--- src/rtl/uart_rx_os.sv ---
// 8N1 UART receiver with 2-flop synchroniser, 3-sample majority vote and error pulses.
// Define UART_RX_PARITY_EN to add a parity bit between the data and stop bits.
module uart_rx_os #(
    parameter int DIV        = 861,
    parameter int PARITY_ODD = 0
) (
    input  logic       clk,
    input  logic       rst_n,
    input  logic       rxd,
    input  logic       full,
    output logic [7:0] data,
    output logic       valid,
    output logic       frame_err,
    output logic       parity_err,
    output logic       overrun,
    output logic       busy
);

    if (DIV < 8 || DIV > 65535 || PARITY_ODD < 0 || PARITY_ODD > 1) begin : g_param_check
        $error("uart_rx_os: DIV must be 8..65535 and PARITY_ODD 0 or 1");
    end

    localparam logic [15:0] DIV_LAST = 16'(DIV - 1);
    localparam logic [15:0] M_LO     = 16'(DIV / 2 - 1);
    localparam logic [15:0] M_MID    = 16'(DIV / 2);
    localparam logic [15:0] M_HI     = 16'(DIV / 2 + 1);

    typedef enum logic [2:0] {
        IDLE,
        START,
        DATA,
`ifdef UART_RX_PARITY_EN
        PARITY,
`endif
        STOP,
        LINE_BREAK
    } state_t;

    state_t      state, state_d;
    logic        s1, s2;
    logic [15:0] baud_cnt, baud_d, baud_inc;
    logic [2:0]  bit_cnt, bit_d;
    logic [7:0]  shift, shift_d, data_d;
    logic [1:0]  samp, samp_d;
    logic        vote, decide, bit_end;
    logic        valid_d, ferr_d, ovr_d;
`ifdef UART_RX_PARITY_EN
    logic        par_bad, par_bad_d, perr_d, perr_q;
`endif

    assign baud_inc = (baud_cnt == DIV_LAST) ? 16'd0 : baud_cnt + 16'd1;
    assign decide   = (baud_cnt == M_HI);
    assign bit_end  = (baud_cnt == DIV_LAST);
    // The two earlier samples are held in samp; the third is the live s2 at decision time.
    assign vote     = (samp[1] & samp[0]) | (samp[1] & s2) | (samp[0] & s2);
    assign busy     = (state != IDLE);

    // NOTE: every combinational output gets a default first so no path leaves it unassigned (no latches).
    always_comb begin
        state_d = state;
        baud_d  = baud_cnt;
        bit_d   = bit_cnt;
        shift_d = shift;
        data_d  = data;
        samp_d  = samp;
        valid_d = 1'b0;
        ferr_d  = 1'b0;
        ovr_d   = 1'b0;
`ifdef UART_RX_PARITY_EN
        par_bad_d = par_bad;
        perr_d    = 1'b0;
`endif
        if (baud_cnt == M_LO || baud_cnt == M_MID)
            samp_d = {samp[0], s2};

        unique case (state)
            IDLE: begin
                if (!s2) begin
                    state_d = START;
                    baud_d  = 16'd0;
`ifdef UART_RX_PARITY_EN
                    par_bad_d = 1'b0;
`endif
                end
            end
            START: begin
                baud_d = baud_inc;
                if (decide && vote) begin
                    state_d = IDLE;
                end else if (bit_end) begin
                    state_d = DATA;
                    bit_d   = 3'd0;
                end
            end
            DATA: begin
                baud_d = baud_inc;
                if (decide)
                    shift_d = {vote, shift[7:1]};
                if (bit_end) begin
                    if (bit_cnt == 3'd7) begin
`ifdef UART_RX_PARITY_EN
                        state_d = PARITY;
`else
                        state_d = STOP;
`endif
                    end else begin
                        bit_d = bit_cnt + 3'd1;
                    end
                end
            end
`ifdef UART_RX_PARITY_EN
            PARITY: begin
                baud_d = baud_inc;
                if (decide)
                    par_bad_d = vote ^ (^shift) ^ 1'(PARITY_ODD);
                if (bit_end)
                    state_d = STOP;
            end
`endif
            STOP: begin
                baud_d = baud_inc;
                // Leave at mid stop bit so a following start edge is never missed.
                if (decide) begin
                    state_d = IDLE;
                    if (!vote) begin
                        ferr_d  = 1'b1;
                        state_d = LINE_BREAK;
`ifdef UART_RX_PARITY_EN
                    end else if (par_bad) begin
                        perr_d = 1'b1;
`endif
                    end else if (full) begin
                        ovr_d = 1'b1;
                    end else begin
                        data_d  = shift;
                        valid_d = 1'b1;
                    end
                end
            end
            LINE_BREAK: begin
                if (s2)
                    state_d = IDLE;
            end
            default: state_d = IDLE;
        endcase
    end

    // NOTE: sequential state uses non-blocking assignments so all flops update from pre-edge values.
    always_ff @(posedge clk or negedge rst_n) begin
        if (!rst_n) begin
            s1        <= 1'b1;
            s2        <= 1'b1;
            state     <= IDLE;
            baud_cnt  <= 16'd0;
            bit_cnt   <= 3'd0;
            shift     <= 8'h00;
            samp      <= 2'b00;
            data      <= 8'h00;
            valid     <= 1'b0;
            frame_err <= 1'b0;
            overrun   <= 1'b0;
`ifdef UART_RX_PARITY_EN
            par_bad   <= 1'b0;
            perr_q    <= 1'b0;
`endif
        end else begin
            s1        <= rxd;
            s2        <= s1;
            state     <= state_d;
            baud_cnt  <= baud_d;
            bit_cnt   <= bit_d;
            shift     <= shift_d;
            samp      <= samp_d;
            data      <= data_d;
            valid     <= valid_d;
            frame_err <= ferr_d;
            overrun   <= ovr_d;
`ifdef UART_RX_PARITY_EN
            par_bad   <= par_bad_d;
            perr_q    <= perr_d;
`endif
        end
    end

`ifdef UART_RX_PARITY_EN
    assign parity_err = perr_q;
`else
    assign parity_err = 1'b0;
`endif

endmodule

--- config.mk ---
export PLATFORM = asap7
export DESIGN_NAME = uart_rx_os
export DESIGN_NICKNAME = d
export VERILOG_FILES = /design/src/rtl/uart_rx_os.sv
export SDC_FILE = /design/constraint.sdc
export NUM_CORES = 1
export LEC_CHECK = 0
export ABC_AREA = 1
export BUFFER_PORTS_ARGS = -buffer_cell BUFx2_ASAP7_75t_R
export CAP_MARGIN = 20
export CORE_ASPECT_RATIO = 1.5
export CORE_MARGIN = 2
export CORE_UTILIZATION = 40
export CORNER = BC
export CTS_BUF_LIST = BUFx4_ASAP7_75t_R
export DETAILED_ROUTE_END_ITERATION = 8
export HOLD_SLACK_MARGIN = 3.0
export SLEW_MARGIN = 0
export SYNTH_ARGS = -nofsm -noshare
export SYNTH_HDL_FRONTEND = slang
export SYNTH_SLANG_ARGS = --single-unit
--- constraint.sdc ---
# times in ps, capacitances in fF
create_clock -name clk -period 280 [get_ports clk]
set_input_delay 56 -clock clk [delete_from_list [all_inputs] [get_ports clk]]
set_output_delay 56 -clock clk [all_outputs]
set_load 3 [all_outputs]
--- asap7_excerpts/config.mk ---
# Excerpt of asap7/config.mk
# A value set with ?= is a default, which the design's own settings replace.
export DONT_USE_CELLS          = *x1p*_ASAP7* *xp*_ASAP7*
export DONT_USE_CELLS          += SDF* ICG*
export PLACE_DENSITY ?= 0.60
export MIN_ROUTING_LAYER       ?= M2
export MIN_CLK_ROUTING_LAYER   ?= M4
export MAX_ROUTING_LAYER       ?= M7
--- asap7_excerpts/tech.lef ---
# Excerpt of asap7/lef/asap7_tech_1x_201209.lef
LAYER M1
  TYPE ROUTING ;
  DIRECTION VERTICAL ;
  PITCH 0.036 ;
  WIDTH 0.018 ;
END M1
LAYER M2
  TYPE ROUTING ;
  DIRECTION HORIZONTAL ;
  WIDTH 0.018 ;
  PITCH 0.045 0.036 ;
END M2
LAYER M3
  TYPE ROUTING ;
  DIRECTION VERTICAL ;
  PITCH 0.036 ;
  WIDTH 0.018 ;
END M3
LAYER M4
  TYPE ROUTING ;
  DIRECTION HORIZONTAL ;
  PITCH 0.048 ;
  WIDTH 0.024 ;
END M4
LAYER M5
  TYPE ROUTING ;
  DIRECTION VERTICAL ;
  PITCH 0.048 ;
  WIDTH 0.024 ;
END M5
LAYER M6
  TYPE ROUTING ;
  DIRECTION HORIZONTAL ;
  PITCH 0.064 ;
  WIDTH 0.032 ;
END M6
LAYER M7
  TYPE ROUTING ;
  DIRECTION VERTICAL ;
  PITCH 0.064 ;
  WIDTH 0.032 ;
  TYPE ROUTING ;
  DIRECTION VERTICAL ;
END M7
# Excerpt of asap7/lef/asap7sc7p5t_28_R_1x_220121a.lef
SITE asap7sc7p5t
  CLASS CORE ;
  SIZE 0.054 BY 0.270 ;
END asap7sc7p5t
--- asap7_excerpts/setRC.tcl ---
# Excerpt of asap7/setRC.tcl
# kohm/um and fF/um, for estimates until the routed wires are extracted.
set_layer_rc -layer M2 -resistance 4.62311E-02 -capacitance 1.84542E-01
set_layer_rc -layer M3 -resistance 3.63251E-02 -capacitance 1.53955E-01
set_layer_rc -layer M4 -resistance 2.03083E-02 -capacitance 1.89434E-01
set_layer_rc -layer M5 -resistance 1.93005E-02 -capacitance 1.71593E-01
set_layer_rc -layer M6 -resistance 1.18619E-02 -capacitance 1.76146E-01
set_layer_rc -layer M7 -resistance 1.25311E-02 -capacitance 1.47030E-01
set_wire_rc -signal -resistance 3.23151E-02 -capacitance 1.73323E-01
set_wire_rc -clock -resistance 5.13971E-02 -capacitance 1.44549E-01
--- asap7_excerpts/cells.lib ---
/* An excerpt, not the whole library; the values are those that the flow read. It holds, for a
   selection of cell families, the type with the most total area after synthesis of the first run.
   It also covers part of the worst setup path after layout of the first run. Some of that path's
   arcs have their delay table, in full. The other tables are samples, cut to their first index
   points. Units and nominal conditions, the same in each file, are given once. Everything else is
   left out. */
/* asap7/lib/NLDM/asap7sc7p5t_SIMPLE_RVT_FF_nldm_211120.lib.gz */
library (asap7sc7p5t_SIMPLE_RVT_FF_nldm_250407) {
  delay_model : table_lookup;
  capacitive_load_unit (1,ff);
  leakage_power_unit : "1pW";
  time_unit : "1ps";
  voltage_unit : "1V";
  nom_temperature : 0;
  nom_voltage : 0.77;
  operating_conditions (FF_0.77_0) {
    process : 1;
    temperature : 0;
    voltage : 0.77;
  }
  lu_table_template (delay_template_7x7) {
    variable_1 : input_net_transition;
    variable_2 : total_output_net_capacitance;
  }
  power_lut_template (power_template_7x7) {
    variable_1 : input_transition_time;
    variable_2 : total_output_net_capacitance;
  }
  cell (NAND2x1_ASAP7_75t_R) {
    area : 0.08748;
    cell_leakage_power : 73.0228;
    leakage_power () {
      value : 73.0228;
    }
    pin (Y) {
      direction : output;
      function : "(!A) + (!B)";
      max_capacitance : 46.08;
      internal_power () {
        related_pin : "B";
        rise_power (power_template_7x7) {
          index_1 ("5, 10");
          index_2 ("0.72, 1.44, 2.88");
          values ( \
            "0.258992, 0.283162, 0.305277", \
            "0.236216, 0.257186, 0.281577" \
          );
        }
      }
    }
    pin (A) {
      direction : input;
      capacitance : 1.07898;
    }
    pin (B) {
      direction : input;
      capacitance : 1.08055;
    }
  }
  cell (NOR2x1_ASAP7_75t_R) {
    area : 0.08748;
    cell_leakage_power : 45.8729;
    leakage_power () {
      value : 45.8729;
    }
    pin (Y) {
      direction : output;
      function : "(!A * !B)";
      max_capacitance : 46.08;
      timing () {
        related_pin : "A";
        timing_sense : negative_unate;
        timing_type : combinational;
        cell_fall (delay_template_7x7) {
          index_1 ("5, 10, 20, 40, 80, 160, 320");
          index_2 ("0.72, 1.44, 2.88, 5.76, 11.52, 23.04, 46.08");
          values ( \
            "6.96654, 8.75091, 12.1944, 18.948, 32.341, 59.0431, 112.399", \
            "8.47459, 10.2766, 13.7406, 20.5226, 33.9263, 60.629, 113.963", \
            "10.7685, 13.0528, 16.8839, 23.7075, 37.1277, 63.8568, 117.242", \
            "13.8616, 16.8677, 21.8466, 29.9675, 43.6113, 70.3589, 123.718", \
            "18.0619, 21.9238, 28.4973, 39.1519, 55.9191, 83.3349, 136.721", \
            "23.8376, 28.8276, 37.3514, 51.4132, 73.4674, 107.691, 162.808", \
            "31.9482, 38.4618, 49.5851, 67.7862, 96.8577, 141.957, 211.3" \
          );
        }
      }
    }
    pin (A) {
      direction : input;
      capacitance : 1.08944;
    }
    pin (B) {
      direction : input;
      capacitance : 1.10419;
    }
  }
}
/* asap7/lib/NLDM/asap7sc7p5t_SEQ_RVT_FF_nldm_220123.lib */
library (asap7sc7p5t_SEQ_RVT_FF_nldm_220123) {
  lu_table_template (delay_template_7x7) {
    variable_1 : input_net_transition;
    variable_2 : total_output_net_capacitance;
  }
  power_lut_template (passive_power_template_7x1) {
    variable_1 : input_transition_time;
  }
  cell (DFFASRHQNx1_ASAP7_75t_R) {
    area : 0.37908;
    leakage_power () {
      value : 190.671;
    }
    pin (QN) {
      direction : output;
      function : "IQN";
      max_capacitance : 46.08;
      timing () {
        related_pin : "CLK";
        timing_sense : non_unate;
        timing_type : rising_edge;
        cell_rise (delay_template_7x7) {
          index_1 ("5, 10, 20, 40, 80, 160, 320");
          index_2 ("0.72, 1.44, 2.88, 5.76, 11.52, 23.04, 46.08");
          values ( \
            "36.9439, 40.4758, 46.3054, 55.9834, 72.4464, 103.23, 163.707", \
            "38.459, 42.001, 47.8334, 57.5094, 74.0094, 104.727, 165.441", \
            "41.1668, 44.7092, 50.5411, 60.2201, 76.7139, 107.432, 168.159", \
            "45.1073, 48.6359, 54.4694, 64.1477, 80.6348, 111.372, 172.001", \
            "50.24, 53.786, 59.6159, 69.2883, 85.7843, 116.456, 177.253", \
            "56.9003, 60.432, 66.263, 75.9417, 92.3965, 123.158, 183.723", \
            "64.9872, 68.507, 74.3301, 83.9773, 100.474, 131.281, 191.669" \
          );
        }
      }
    }
    pin (CLK) {
      direction : input;
      capacitance : 0.503152;
      internal_power () {
        when : "(!D * !RESETN * !SETN * !QN)";
        rise_power (passive_power_template_7x1) {
          index_1 ("5, 10, 20");
          values ( \
            "0.3345, 0.32966, 0.324972" \
          );
        }
      }
    }
    pin (D) {
      direction : input;
      capacitance : 0.623429;
    }
    pin (RESETN) {
      direction : input;
      capacitance : 0.802909;
    }
    pin (SETN) {
      direction : input;
      capacitance : 1.16446;
    }
    ff (IQN,IQNN) {
      clear : "!SETN";
      clocked_on : "CLK";
      next_state : "!D";
      preset : "!RESETN";
    }
  }
}
# Cells and area after synthesis of the first run, for the excerpt's cell types
[synth_cell_usage]
columns = ["cell_type", "count", "total_area_um2"]
rows = [
  ["DFFASRHQNx1", 45, 17.059],
  ["NAND2x1", 51, 4.461],
  ["NOR2x1", 39, 3.412],
  ["other types (25)", 163, 14.172],
  ["total", 298, 39.104],
]

# Cell delays on the worst setup path of the routed design of the first run
# With extracted wires. A load is pins plus wire; the timer also models wire resistance, so a delay can differ from the table's value at that load.
[layout_launch]
kind = "flip-flop to flip-flop"
launch_clk_at_ps = 43.8
[layout_path_arcs]
columns = ["cell_type", "pins", "edge_in_out", "wire_delay_in_ps", "in_slew_ps", "fanout", "output_load_fF", "arc_delay_ps"]
rows = [
  ["DFFASRHQNx1", "CLK -> QN", "rise -> rise", 0.0, 21.6, 5, 5.29, 58.7],
  ["NOR2x1", "A -> Y", "rise -> fall", 0.5, 42.5, 5, 5.15, 28.6],
  ["NAND2x1", "A -> Y", "fall -> rise", 0.3, 36.8, 2, 2.32, 21.9],
  ["NOR2x1", "A -> Y", "rise -> fall", 0.1, 24.9, 1, 2.26, 16.3],
  ["NAND2x2", "B -> Y", "fall -> rise", 0.1, 18.9, 4, 4.83, 15.3],
  ["NOR2x1", "B -> Y", "rise -> fall", 0.8, 22.4, 15, 14.47, 42.1],
  ["NAND2x1", "B -> Y", "fall -> rise", 1.9, 85.0, 1, 0.73, 18.8],
  ["OA21x2", "B -> Y", "rise -> rise", 0.1, 20.5, 1, 0.72, 17.7],
]
[layout_capture]
arrival_time_ps = 267.1
required_time_ps = 310.3
path_slack_ps = 43.1

==> run_results.csv, run 1 <==
group,metric,value,unit
cells_and_area,diodes,0,
power,p_clk_share,44.1,%
timing,finalCriticalPeriod,236.9,ps
global_routing,grt_pass1_vias,2343,
synthesis,yosys_warnings,1,
worst_setup_path,path_buf_inv,0,
timing,setup_ws,43.12,ps
floorplanning,core.rowCount,44,
cells_and_area,final-seq-area,17.06,µm²
worst_setup_path,crit_path_start_kind,"flip-flop",
power,combPwrFrac,5.2,%
worst_setup_path,cpLargestDelayFamily,"simple AND/OR/NAND/NOR gates",
synthesis,syn_inst,298,
worst_setup_path,max_stage_delay,59,ps
routing,dr_wl_m3,364,µm
floorplanning,die-area,194.5,µm²
worst_setup_path,worstPathCellList,"NOR2x1, NAND2x1, NOR2x1, NAND2x2, NOR2x1, NAND2x1, OA21x2",
clocking,clock_latency,44,ps
worst_setup_path,path_class,"reg2reg",
clocking,postCtsSetupBuffers,0,
synthesis,synth_seq_cells,45,
floorplanning,die_w,12.07,µm
cells_and_area,area_growth_syn_to_layout,15.14,%
synthesis,ys_top_cells_by_count,"51 x NAND2x1, 46 x INVx1, 45 x DFFASRHQNx1",
cells_and_area,num-fill-cells,540,
power,p_per_area,6647,nW/µm²
worst_hold_path,worstHoldPathType,"in2reg",
clocking,cts_buffers,5,
place,hpwl,509.4,µm
clocking,clockRootBuffer,"BUFx4",
worst_setup_path,crit_arrival,267,ps
clocking,cts_resized,0,
synthesis,netlist.area_leader.share,43.62,%
timing,fin_skew,3.895,ps
floorplanning,dieHeight,16.11,µm
power,leakage,22.62,nW
routing,routed-wl-m4,28,µm
clocking,cts_buffer_depth,2,
cells_and_area,multi_input_area,19.38,µm²
worst_setup_path,crit_path_max_fanout,15,
clocking,cts_tree,"built",
clocking,clkTransAtPathRegs,22,ps
routing,drtAntennaViolNets,0,
place,place_ws,47.90,ps
floorplanning,ios,17,
synthesis,yosysTopAreaCell,"DFFASRHQNx1",
synthesis,synthTopCellsByArea,"DFFASRHQNx1 44%, NAND2x1 11%, NOR2x1 8.7%",
timing,slew_viol_final,0,
synthesis,syn_area_per_cell,0.1312,µm²
routing,vias,2443,
timing,setup-violations-final,0,
routing,top_layer_used,"M5",
run_status,outcome,"finished clean",
clocking,htree_num_levels,2,
cells_and_area,fin_area,45.02,µm²
synthesis,yosysUniqueCellTypes,28,
timing,period_share,84.60,%
synthesis,yosysSeqAreaShare,43.62,%
global_routing,overflow,0,
global_routing,grt_max_degree,46,
timing,worstMarginPinSlew,151.5,ps
routing,wl,653,µm
timing,slew_headroom,52.67,%
clocking,cts_hold_buf,0,
timing,hold_viol_final,0,
floorplanning,coreArea,94.95,µm²
timing,rsz0062_at_grt,"no",
global_routing,grt_pass1_wl,1104,µm
synthesis,synthMostInstantiatedCell,"NAND2x1",
worst_setup_path,end_kind,"flip-flop",
routing,drc_errors,0,
routing,viasPerCell,5.453,
routing,post_drt_wl_per_cell,1.458,µm
power,peakVddDrop,0.002093,V
power,p_switching,0.09752,mW
timing,holdWs,7.762,ps
global_routing,grtUsageTotal,4.277,%
clocking,cts_sinks,45,
power,swShare,32.59,%
place,dpl_cell_area,44.29,µm²
place,numPortBuffers,15,
routing,drt_pass1_iterations,2,
worst_setup_path,cp_data_required_time,310,ps
worst_setup_path,critPathSlowestCell,"DFFASRHQNx1",
synthesis,async_reset_ff_share,100.0,%
flow_run,cap_viol_max_count,0,
routing,drtIter0Drc,76,
place,gp_congestion,0.5574,
power,p_seq_share,50.8,%
synthesis,synthFlopType,"DFFASRHQNx1",
cells_and_area,layout-drive-gt1-share,14.72,%
cells_and_area,final_cells,448,
floorplanning,initial_core_util,41.19,%
cells_and_area,layout.nets,363,
place,dp_cells,440,
routing,drt-m2-wl,247,µm
timing,fin_tns_setup,0,ps
timing,fmax,4.221,GHz
worst_setup_path,crit_path_frequent_cell,"NOR2x1",
synthesis,syn_area,39.10,µm²
power,internal-power,0.2017,mW
## path summary, 6_finish.rpt
check | cells after the start | to | slack [ps] | startpoint
min | 1 | s1 | 8 | rxd
min in group asynchronous | 1 | baud_cnt[15] | 39 | rst_n
max | 7 | shift[6] | 43 | baud_cnt[0]
max reg2reg | 7 | shift[6] | 43 | baud_cnt[0]
min reg2reg | 1 | s2 | 31 | s1
max in group asynchronous | 1 | s2 | 190 | rst_n
## cells in the final DEF (no fill, tap or decap), types with 5 or more instances in the layout
cell type,Yosys,routed
TIEHIx1,1,45
NOR2x1,39,39
INVx1,46,46
OR3x1,8,8
DFFASRHQNx1,45,45
OA21x2,6,6
NAND3x1,5,5
AND3x1,12,12
AND2x2,11,11
NAND2x1,51,51
AO21x1,18,18
BUFx2,3,15
AOI21x1,10,10
OAI21x1,17,17
BUFx4,0,5
## through the flow
stage                     power, mW  utilization [%]
after CTS                    0.3032            47.42
after global routing         0.3102            47.42
after floorplan              0.1663                -
after detailed placement     0.1723            46.65
after global placement       0.1722            46.65
final                        0.2992            47.42
## layout make-up
cell class	instances	area share (%)
Clock buffer	5	1.133
Timing Repair Buffer	15	2.429
Multi-Input combinational cell	197	43.04
Inverter	49	4.858
Sequential cell	45	37.89
Tap cell	88	5.699
Tie cell	46	4.469
Clock inverter	3	0.4858
## power groups by stage
stage	Combinational (mW)	Clock, mW	Sequential (mW)
final	0.0155	0.132	0.152
after floorplan	0.00946	0	0.157
after detailed placement	0.0153	0	0.157
after CTS	0.0153	0.136	0.152
after global placement	0.0153	0	0.157
after global routing	0.0168	0.141	0.152
## cell families (layout without fill, tap and decap cells)
group	count (synthesis)	count (layout)	synth area share, %
XOR/XNOR	1	1	0.4101
other	2	46	0.2237
buffers and inverters	54	72	6.600
flip-flops	45	45	43.62
adder cells (fa/ha/maj)	1	1	0.3356
AND/OR/NAND/NOR	142	142	34.19
AO/OA/AOI/OAI	53	53	14.62
## per-layer routing
metal	up-vias	GRT usage [%]
M1	1010	-
M2	1348	8.640
M3	73	9.686
M4	12	0.9461
M5	0	1.270
M6	0	0
M7	-	0
## state kept, by name, indices dropped and copies added, names as in the netlist
| register | cells |
|---|---|
| samp | 2 |
| frame_err | 1 |
| valid | 1 |
| baud_cnt | 16 |
| overrun | 1 |
| s1 | 1 |
| s2 | 1 |
| state | 3 |
| shift | 8 |
| data | 8 |
| bit_cnt | 3 |
Power figures use the tool's default switching activity.
==> inputs of run 2 (changes only) <==
--- a/config.mk
+++ b/config.mk
@@ -5,7 +5,7 @@
 export SDC_FILE = /design/constraint.sdc
 export NUM_CORES = 1
 export LEC_CHECK = 0
-export ABC_AREA = 1
+export ABC_AREA = 0
 export BUFFER_PORTS_ARGS = -buffer_cell BUFx2_ASAP7_75t_R
 export CAP_MARGIN = 20
 export CORE_ASPECT_RATIO = 1.5
==> constraint.sdc (replaced) <==
# times in ps, capacitances in fF
create_clock -name clk -period 190 [get_ports clk]
set_input_delay 38 -clock clk [delete_from_list [all_inputs] [get_ports clk]]
set_output_delay 38 -clock clk [all_outputs]
set_load 3 [all_outputs]
==> run_results.csv, run 2 <==
group,metric,value,unit
worst_setup_path,crit_path_start_kind,"flip-flop",
power,p_switching,0.1431,mW
power,internal-power,0.2796,mW
timing,period_share,110.2,%
cells_and_area,layout.nets,370,
global_routing,grt_pass1_vias,2469,
worst_setup_path,worstPathCellList,"OR4x1, AO211x2, OR5x1, OR4x1, XOR2x2, AND2x2",
floorplanning,coreArea,81.90,µm²
synthesis,synthMostInstantiatedCell,"DFFASRHQNx1",
synthesis,synth_comb_area_leader,"simple AND/OR/NAND/NOR gates",
synthesis,yosys_warnings,1,
synthesis,ys_top_cells_by_count,"45 x DFFASRHQNx1, 28 x INVx1, 27 x NAND2x1",
clocking,cts_tree,"built",
place,gp_congestion,0.5500,
flow_run,cap_viol_max_count,0,
synthesis,synth_seq_cells,45,
timing,fmax,4.776,GHz
power,combPwrFrac,5.7,%
power,peakVddDrop,0.002915,V
timing,hold_viol_final,0,
worst_setup_path,max_stage_delay,47,ps
cells_and_area,reg_top3,"baud_cnt (16), data (8), shift (8)",
power,swShare,33.86,%
synthesis,synth_compound_area_share,13.45,%
timing,holdWs,8.264,ps
timing,finalCriticalPeriod,209.4,ps
global_routing,grt_pass1_wl,1137,µm
global_routing,grt_max_degree,18,
global_routing,grtUsageTotal,5.020,%
timing,rsz0062_at_grt,"yes",
worst_setup_path,critPathSlowestCell,"DFFASRHQNx1",
synthesis,synthSimpleGateAreaFrac,27.89,%
timing,slew_viol_final,0,
worst_setup_path,path_class,"reg2reg",
floorplanning,dieHeight,15.25,µm
routing,viasPerCell,5.737,
floorplanning,core.rowCount,41,
clocking,cts_sinks,45,
routing,drtAntennaViolNets,0,
floorplanning,die_w,11.50,µm
synthesis,synthTopCellsByArea,"DFFASRHQNx1 51%, NAND2x1 7.0%, AND3x1 4.9%",
worst_hold_path,worstHoldPathType,"in2async",
clocking,clock_latency,44,ps
routing,top_layer_used,"M5",
synthesis,async_reset_ff_share,100.0,%
timing,setup-violations-final,27,
routing,post_drt_wl_per_cell,1.572,µm
power,p_seq_share,48.1,%
synthesis,syn_area,33.72,µm²
place,hpwl,516.7,µm
power,p_total,0.4228,mW
synthesis,syn_area_per_cell,0.1460,µm²
routing,drc_errors,0,
worst_setup_path,cp_data_required_time,220,ps
routing,drtIter0Drc,40,
synthesis,synth_xor_area_share,2.378,%
place,place_ws,-20.48,ps
cells_and_area,final_cell_mix,"61 x BUFx3, 45 x DFFASRHQNx1, 45 x TIEHIx1",
cells_and_area,largest_register,"baud_cnt",
run_status,violations,"negative setup slack",
clocking,htree_num_levels,2,
clocking,cts_buffers,5,
timing,setup_ws,-19.39,ps
routing,drt-m2-wl,224,µm
synthesis,yosysSeqAreaShare,50.58,%
power,p_clk_share,46.2,%
cells_and_area,diodes,0,
worst_setup_path,end_kind,"flip-flop",
floorplanning,die-area,175.3,µm²
global_routing,overflow,0,
cells_and_area,final_util,58.34,%
place,numPortBuffers,15,
synthesis,synthAdderAreaFrac,0,%
worst_setup_path,crit_path_frequent_cell,"OR4x1",
place,dpl_cell_area,43.45,µm²
floorplanning,ios,17,
power,p_per_area,8849,nW/µm²
synthesis,netlist.area_leader.share,50.58,%
synthesis,synthFlopType,"DFFASRHQNx1",
routing,drt_pass1_iterations,3,
timing,slew_headroom,83.70,%
cells_and_area,area_growth_syn_to_layout,41.68,%
clocking,clkTransAtPathRegs,20,ps
worst_setup_path,crit_path_max_fanout,2,
power,leakage,31.50,nW
cells_and_area,layout-drive-gt1-share,42.78,%
synthesis,yosysUniqueCellTypes,26,
routing,wl,706,µm
cells_and_area,largest_reg_flops,16,
synthesis,syn_inst,231,
worst_setup_path,crit_arrival,240,ps
cells_and_area,final_common_cell,"BUFx3",
clocking,clockRootBuffer,"BUFx4",
routing,vias,2576,
timing,fin_skew,3.192,ps
routing,dr_wl_m3,413,µm
timing,worstMarginPinSlew,52.17,ps
synthesis,yosysTopAreaCell,"DFFASRHQNx1",
cells_and_area,fin_area,47.78,µm²
worst_setup_path,r2r_setup_slack,-19,ps
floorplanning,initial_core_util,41.18,%
run_status,outcome,"finished with violations",
routing,routed-wl-m4,36,µm
clocking,cts_buffer_depth,2,
run 2: timing repair:
action	in CTS	in global routing
hold buffers	4	0
cloned	2	0
setup buffers	14	7
endpoints found under the setup margin	36	39
pin swaps	25	23
resized for setup	20	10
endpoints found under the hold margin	14	0
run 2: logic make-up (layout without fill, tap and decap cells):
| logic type | Yosys count | in the layout |
|---|---|---|
| flip-flops | 45 | 45 |
| other | 2 | 46 |
| AO/OA/AOI/OAI | 40 | 40 |
| AND/OR/NAND/NOR | 103 | 104 |
| XOR/XNOR | 5 | 5 |
| buffers and inverters | 36 | 127 |
run 2: path summary, 6_finish.rpt:
path / cells after the start / from / to
setup / recovery: 6 / baud_cnt[0] / baud_cnt[15]
hold / removal: 2 / rst_n / shift[2]
setup reg to reg: 6 / baud_cnt[0] / baud_cnt[15]
hold reg to reg: 1 / s1 / s2
max in group asynchronous: 3 / rst_n / state[0]
min in group clk: 3 / rxd / s1
run 2: power by group through the flow:
stage / Sequential [mW] / Combinational, mW / Clock, mW
after global placement: 0.210 / 0.0219 / 0
after detailed placement: 0.210 / 0.0219 / 0
after floorplan: 0.210 / 0.0106 / 0
final: 0.203 / 0.0240 / 0.195
after global routing: 0.203 / 0.0258 / 0.209
after CTS: 0.204 / 0.0238 / 0.200
run 2: area by class of cell:
| class | count | area, µm² |
|---|---|---|
| timing repair buffer | 91 | 8.398 |
| tap | 82 | 2.391 |
| inverter | 28 | 1.283 |
| tie | 46 | 2.012 |
| multi-input combinational | 149 | 15.91 |
| clock buffer | 5 | 0.5103 |
| clock inverter | 3 | 0.2187 |
| sequential | 45 | 17.06 |
| fill | 473 | 34.12 |
run 2: layer usage:
layer	GRT usage [%]	vias to the layer above
M7	0	-
M6	0	0
M5	2.306	0
M4	1.213	26
M3	12.27	102
M2	8.404	1447
M1	-	1001
run 2: worst max-delay path, delay by kind of cell (launching register included):
| kind | cells | cell delay, ps |
|---|---|---|
| XOR/XNOR | 1 | 25 |
| AO/OA/AOI/OAI | 1 | 20 |
| flip-flops | 1 | 47 |
| AND/OR/NAND/NOR | 4 | 103 |
run 2: through the flow:
stage               instances  setup TNS, ps
floorplan                 275         -345.3
global placement          415         -256.2
detailed placement        415         -292.3
CTS                       443         -170.0
global route              449         -334.0
finish                    449         -210.5
==> inputs of run 3 (changes only) <==
--- a/config.mk
+++ b/config.mk
@@ -10,11 +10,12 @@
 export CAP_MARGIN = 20
 export CORE_ASPECT_RATIO = 1.5
 export CORE_MARGIN = 2
-export CORE_UTILIZATION = 40
+export CORE_UTILIZATION = 50
 export CORNER = BC
 export CTS_BUF_LIST = BUFx4_ASAP7_75t_R
 export DETAILED_ROUTE_END_ITERATION = 8
 export HOLD_SLACK_MARGIN = 3.0
+export PLACE_DENSITY = 0.72
 export SLEW_MARGIN = 0
 export SYNTH_ARGS = -nofsm -noshare
 export SYNTH_HDL_FRONTEND = slang
==> run_results.csv, run 3 (synthesis results as in run 2) <==
group,metric,value,unit
run_status,outcome,"finished with violations",
run_status,violations,"negative setup slack",
worst_setup_path,path_class,"reg2reg",
clocking,cts_sinks,45,
routing,wl,659,µm
global_routing,grtUsageTotal,5.371,%
worst_setup_path,reg2reg_depth,7,
global_routing,grt_pass1_vias,2377,
cells_and_area,reg_top3,"baud_cnt (16), data (8), shift (8)",
floorplanning,initial_core_util,52.24,%
power,p_clk_share,46.5,%
cells_and_area,layout-drive-gt1-share,42.78,%
timing,worstMarginPinSlew,110.2,ps
clocking,cts_buffer_depth,2,
timing,setup_ws,-20.07,ps
routing,vias,2533,
cells_and_area,final_common_cell,"BUFx3",
clocking,htree_num_levels,2,
worst_setup_path,r2r_start,"baud_cnt[0]",
cells_and_area,largest_reg_flops,16,
cells_and_area,largest_register,"baud_cnt",
cells_and_area,layout.nets,370,
worst_setup_path,crit_path_start,"baud_cnt[0]",
timing,holdWs,4.489,ps
global_routing,grt_pass1_wl,1052,µm
clocking,cts_tree,"built",
timing,slew_viol_final,0,
power,p_per_area,8899,nW/µm²
floorplanning,coreArea,64.56,µm²
place,place_ws,-20.36,ps
worst_setup_path,critPathSlowestCell,"DFFASRHQNx1",
power,internal-power,0.2803,mW
cells_and_area,area_growth_syn_to_layout,41.03,%
place,numPortBuffers,15,
worst_setup_path,crit_path_frequent_cell,"OR3x1",
power,peakVddDrop,0.003079,V
floorplanning,die_w,10.71,µm
routing,drt_pass1_iterations,2,
timing,fin_skew,3.236,ps
place,hpwl,462.2,µm
power,p_seq_share,48.1,%
timing,rsz0062_at_grt,"yes",
worst_setup_path,cp_data_required_time,221,ps
routing,drtAntennaViolNets,0,
routing,drtIter0Drc,41,
timing,fmax,4.760,GHz
floorplanning,ios,17,
cells_and_area,final_cell_mix,"64 x BUFx3, 45 x DFFASRHQNx1, 45 x TIEHIx1",
global_routing,overflow,0,
worst_setup_path,max_stage_delay,45,ps
clocking,clkTransAtPathRegs,22,ps
cells_and_area,num-fill-cells,341,
timing,hold_viol_final,0,
timing,setup-violations-final,17,
power,leakage,31.44,nW
cells_and_area,diodes,0,
timing,slew_headroom,65.57,%
global_routing,grt_max_degree,31,
floorplanning,dieHeight,14.06,µm
worst_hold_path,worstHoldPathType,"in2async",
place,gp_congestion,0.5652,
floorplanning,die-area,150.5,µm²
power,combPwrFrac,5.4,%
worst_setup_path,crit_arrival,241,ps
routing,drc_errors,0,
worst_setup_path,crit_path_max_fanout,4,
timing,finalCriticalPeriod,210.1,ps
clocking,clockRootBuffer,"BUFx4",
power,p_switching,0.1429,mW
timing,period_share,110.6,%
flow_run,cap_viol_max_count,0,
clocking,cts_buffers,5,
clocking,clock_latency,44,ps
worst_setup_path,worstPathCellList,"OR4x1, AO211x2, BUFx6f, OR3x1, OR3x1, XNOR2x2, AND2x2",
routing,post_drt_wl_per_cell,1.501,µm
power,swShare,33.77,%
routing,viasPerCell,5.770,
floorplanning,core.rowCount,36,
worst_setup_path,crit_path_start_kind,"flip-flop",
worst_setup_path,end_kind,"flip-flop",
-- run 3: cell count changes in the layout (fill, tap and decap cells not counted) --
cell | previous run | this run
AND3x1 | 18 | 17
AND3x4 | 0 | 1
BUFx2 | 18 | 17
BUFx3 | 61 | 64
BUFx6f | 12 | 10
INVx1 | 24 | 26
INVx2 | 5 | 3
INVx3 | 1 | 0
INVx5 | 0 | 1
NAND2x1 | 25 | 24
NAND2x2 | 3 | 4
-- run 3: path summary, 6_finish.rpt --
check / slack, ps / to
min in group clk: 15 / s1
worst min-delay path: 4 / data[4]
worst max register to register: -20 / baud_cnt[8]
worst max-delay path: -20 / baud_cnt[8]
worst min register to register: 31 / s2
max in group asynchronous: 126 / state[1]
-- run 3: power by group through the flow --
| stage | Clock [mW] | Sequential [mW] | Combinational, mW |
|---|---|---|---|
| after global routing | 0.210 | 0.203 | 0.0245 |
| final | 0.197 | 0.203 | 0.0228 |
| after global placement | 0 | 0.210 | 0.0208 |
| after detailed placement | 0 | 0.210 | 0.0209 |
| after floorplan | 0 | 0.210 | 0.0106 |
| after CTS | 0.200 | 0.204 | 0.0223 |
-- run 3: layout make-up --
type | instances | area (µm²) | area share (%)
inverters | 28 | 1.254 | 2.636
tie cells | 46 | 2.012 | 4.231
clock buffers | 5 | 0.5103 | 1.073
repair buffers | 91 | 8.296 | 17.44
multi-input cells | 149 | 16.08 | 33.81
clock inverters | 3 | 0.2479 | 0.5212
well taps | 72 | 2.100 | 4.414
flip-flops and latches | 45 | 17.06 | 35.87
-- run 3: per-layer routing --
metal	share of wire (%)	track usage, %	wire [µm]	vias to the layer above
M1	-	-	-	1001
M2	34	9.735	223	1423
M3	58	13.28	382	95
M4	6.4	1.332	42	14
M5	1.7	1.230	11	0
M6	0	0	0	0
M7	0	0	0	-
-- run 3: per-stage QoR --
step                      utilization, %  total power [mW]  cell area [µm²]  setup TNS, ps  cells
after detailed placement           67.34            0.2312            43.48         -239.2    408
after global routing               73.67            0.4377            47.56         -268.9    439
after global placement             67.34            0.2311            43.48         -231.6    408
after floorplan                        -            0.2211            36.14         -345.3    275
after CTS                          72.04            0.4258            46.51         -116.6    434
final                              73.67            0.4232            47.56         -156.2    439
-- run 3: worst max-delay path, delay by kind of cell, from the launching register on --
family	cells	cell delay, ps
xor+xnor	1	21
buf+inv	1	14
flops	1	45
compound gates	1	21
simple gates	4	96
-- run 3: timing repair --
item	in CTS	in global routing
hold buffers	3	0
pin swaps	28	14
endpoints found under the setup margin	31	39
setup buffers	13	6
resized for setup	17	11
cloned	2	0
endpoints found under the hold margin	2	0
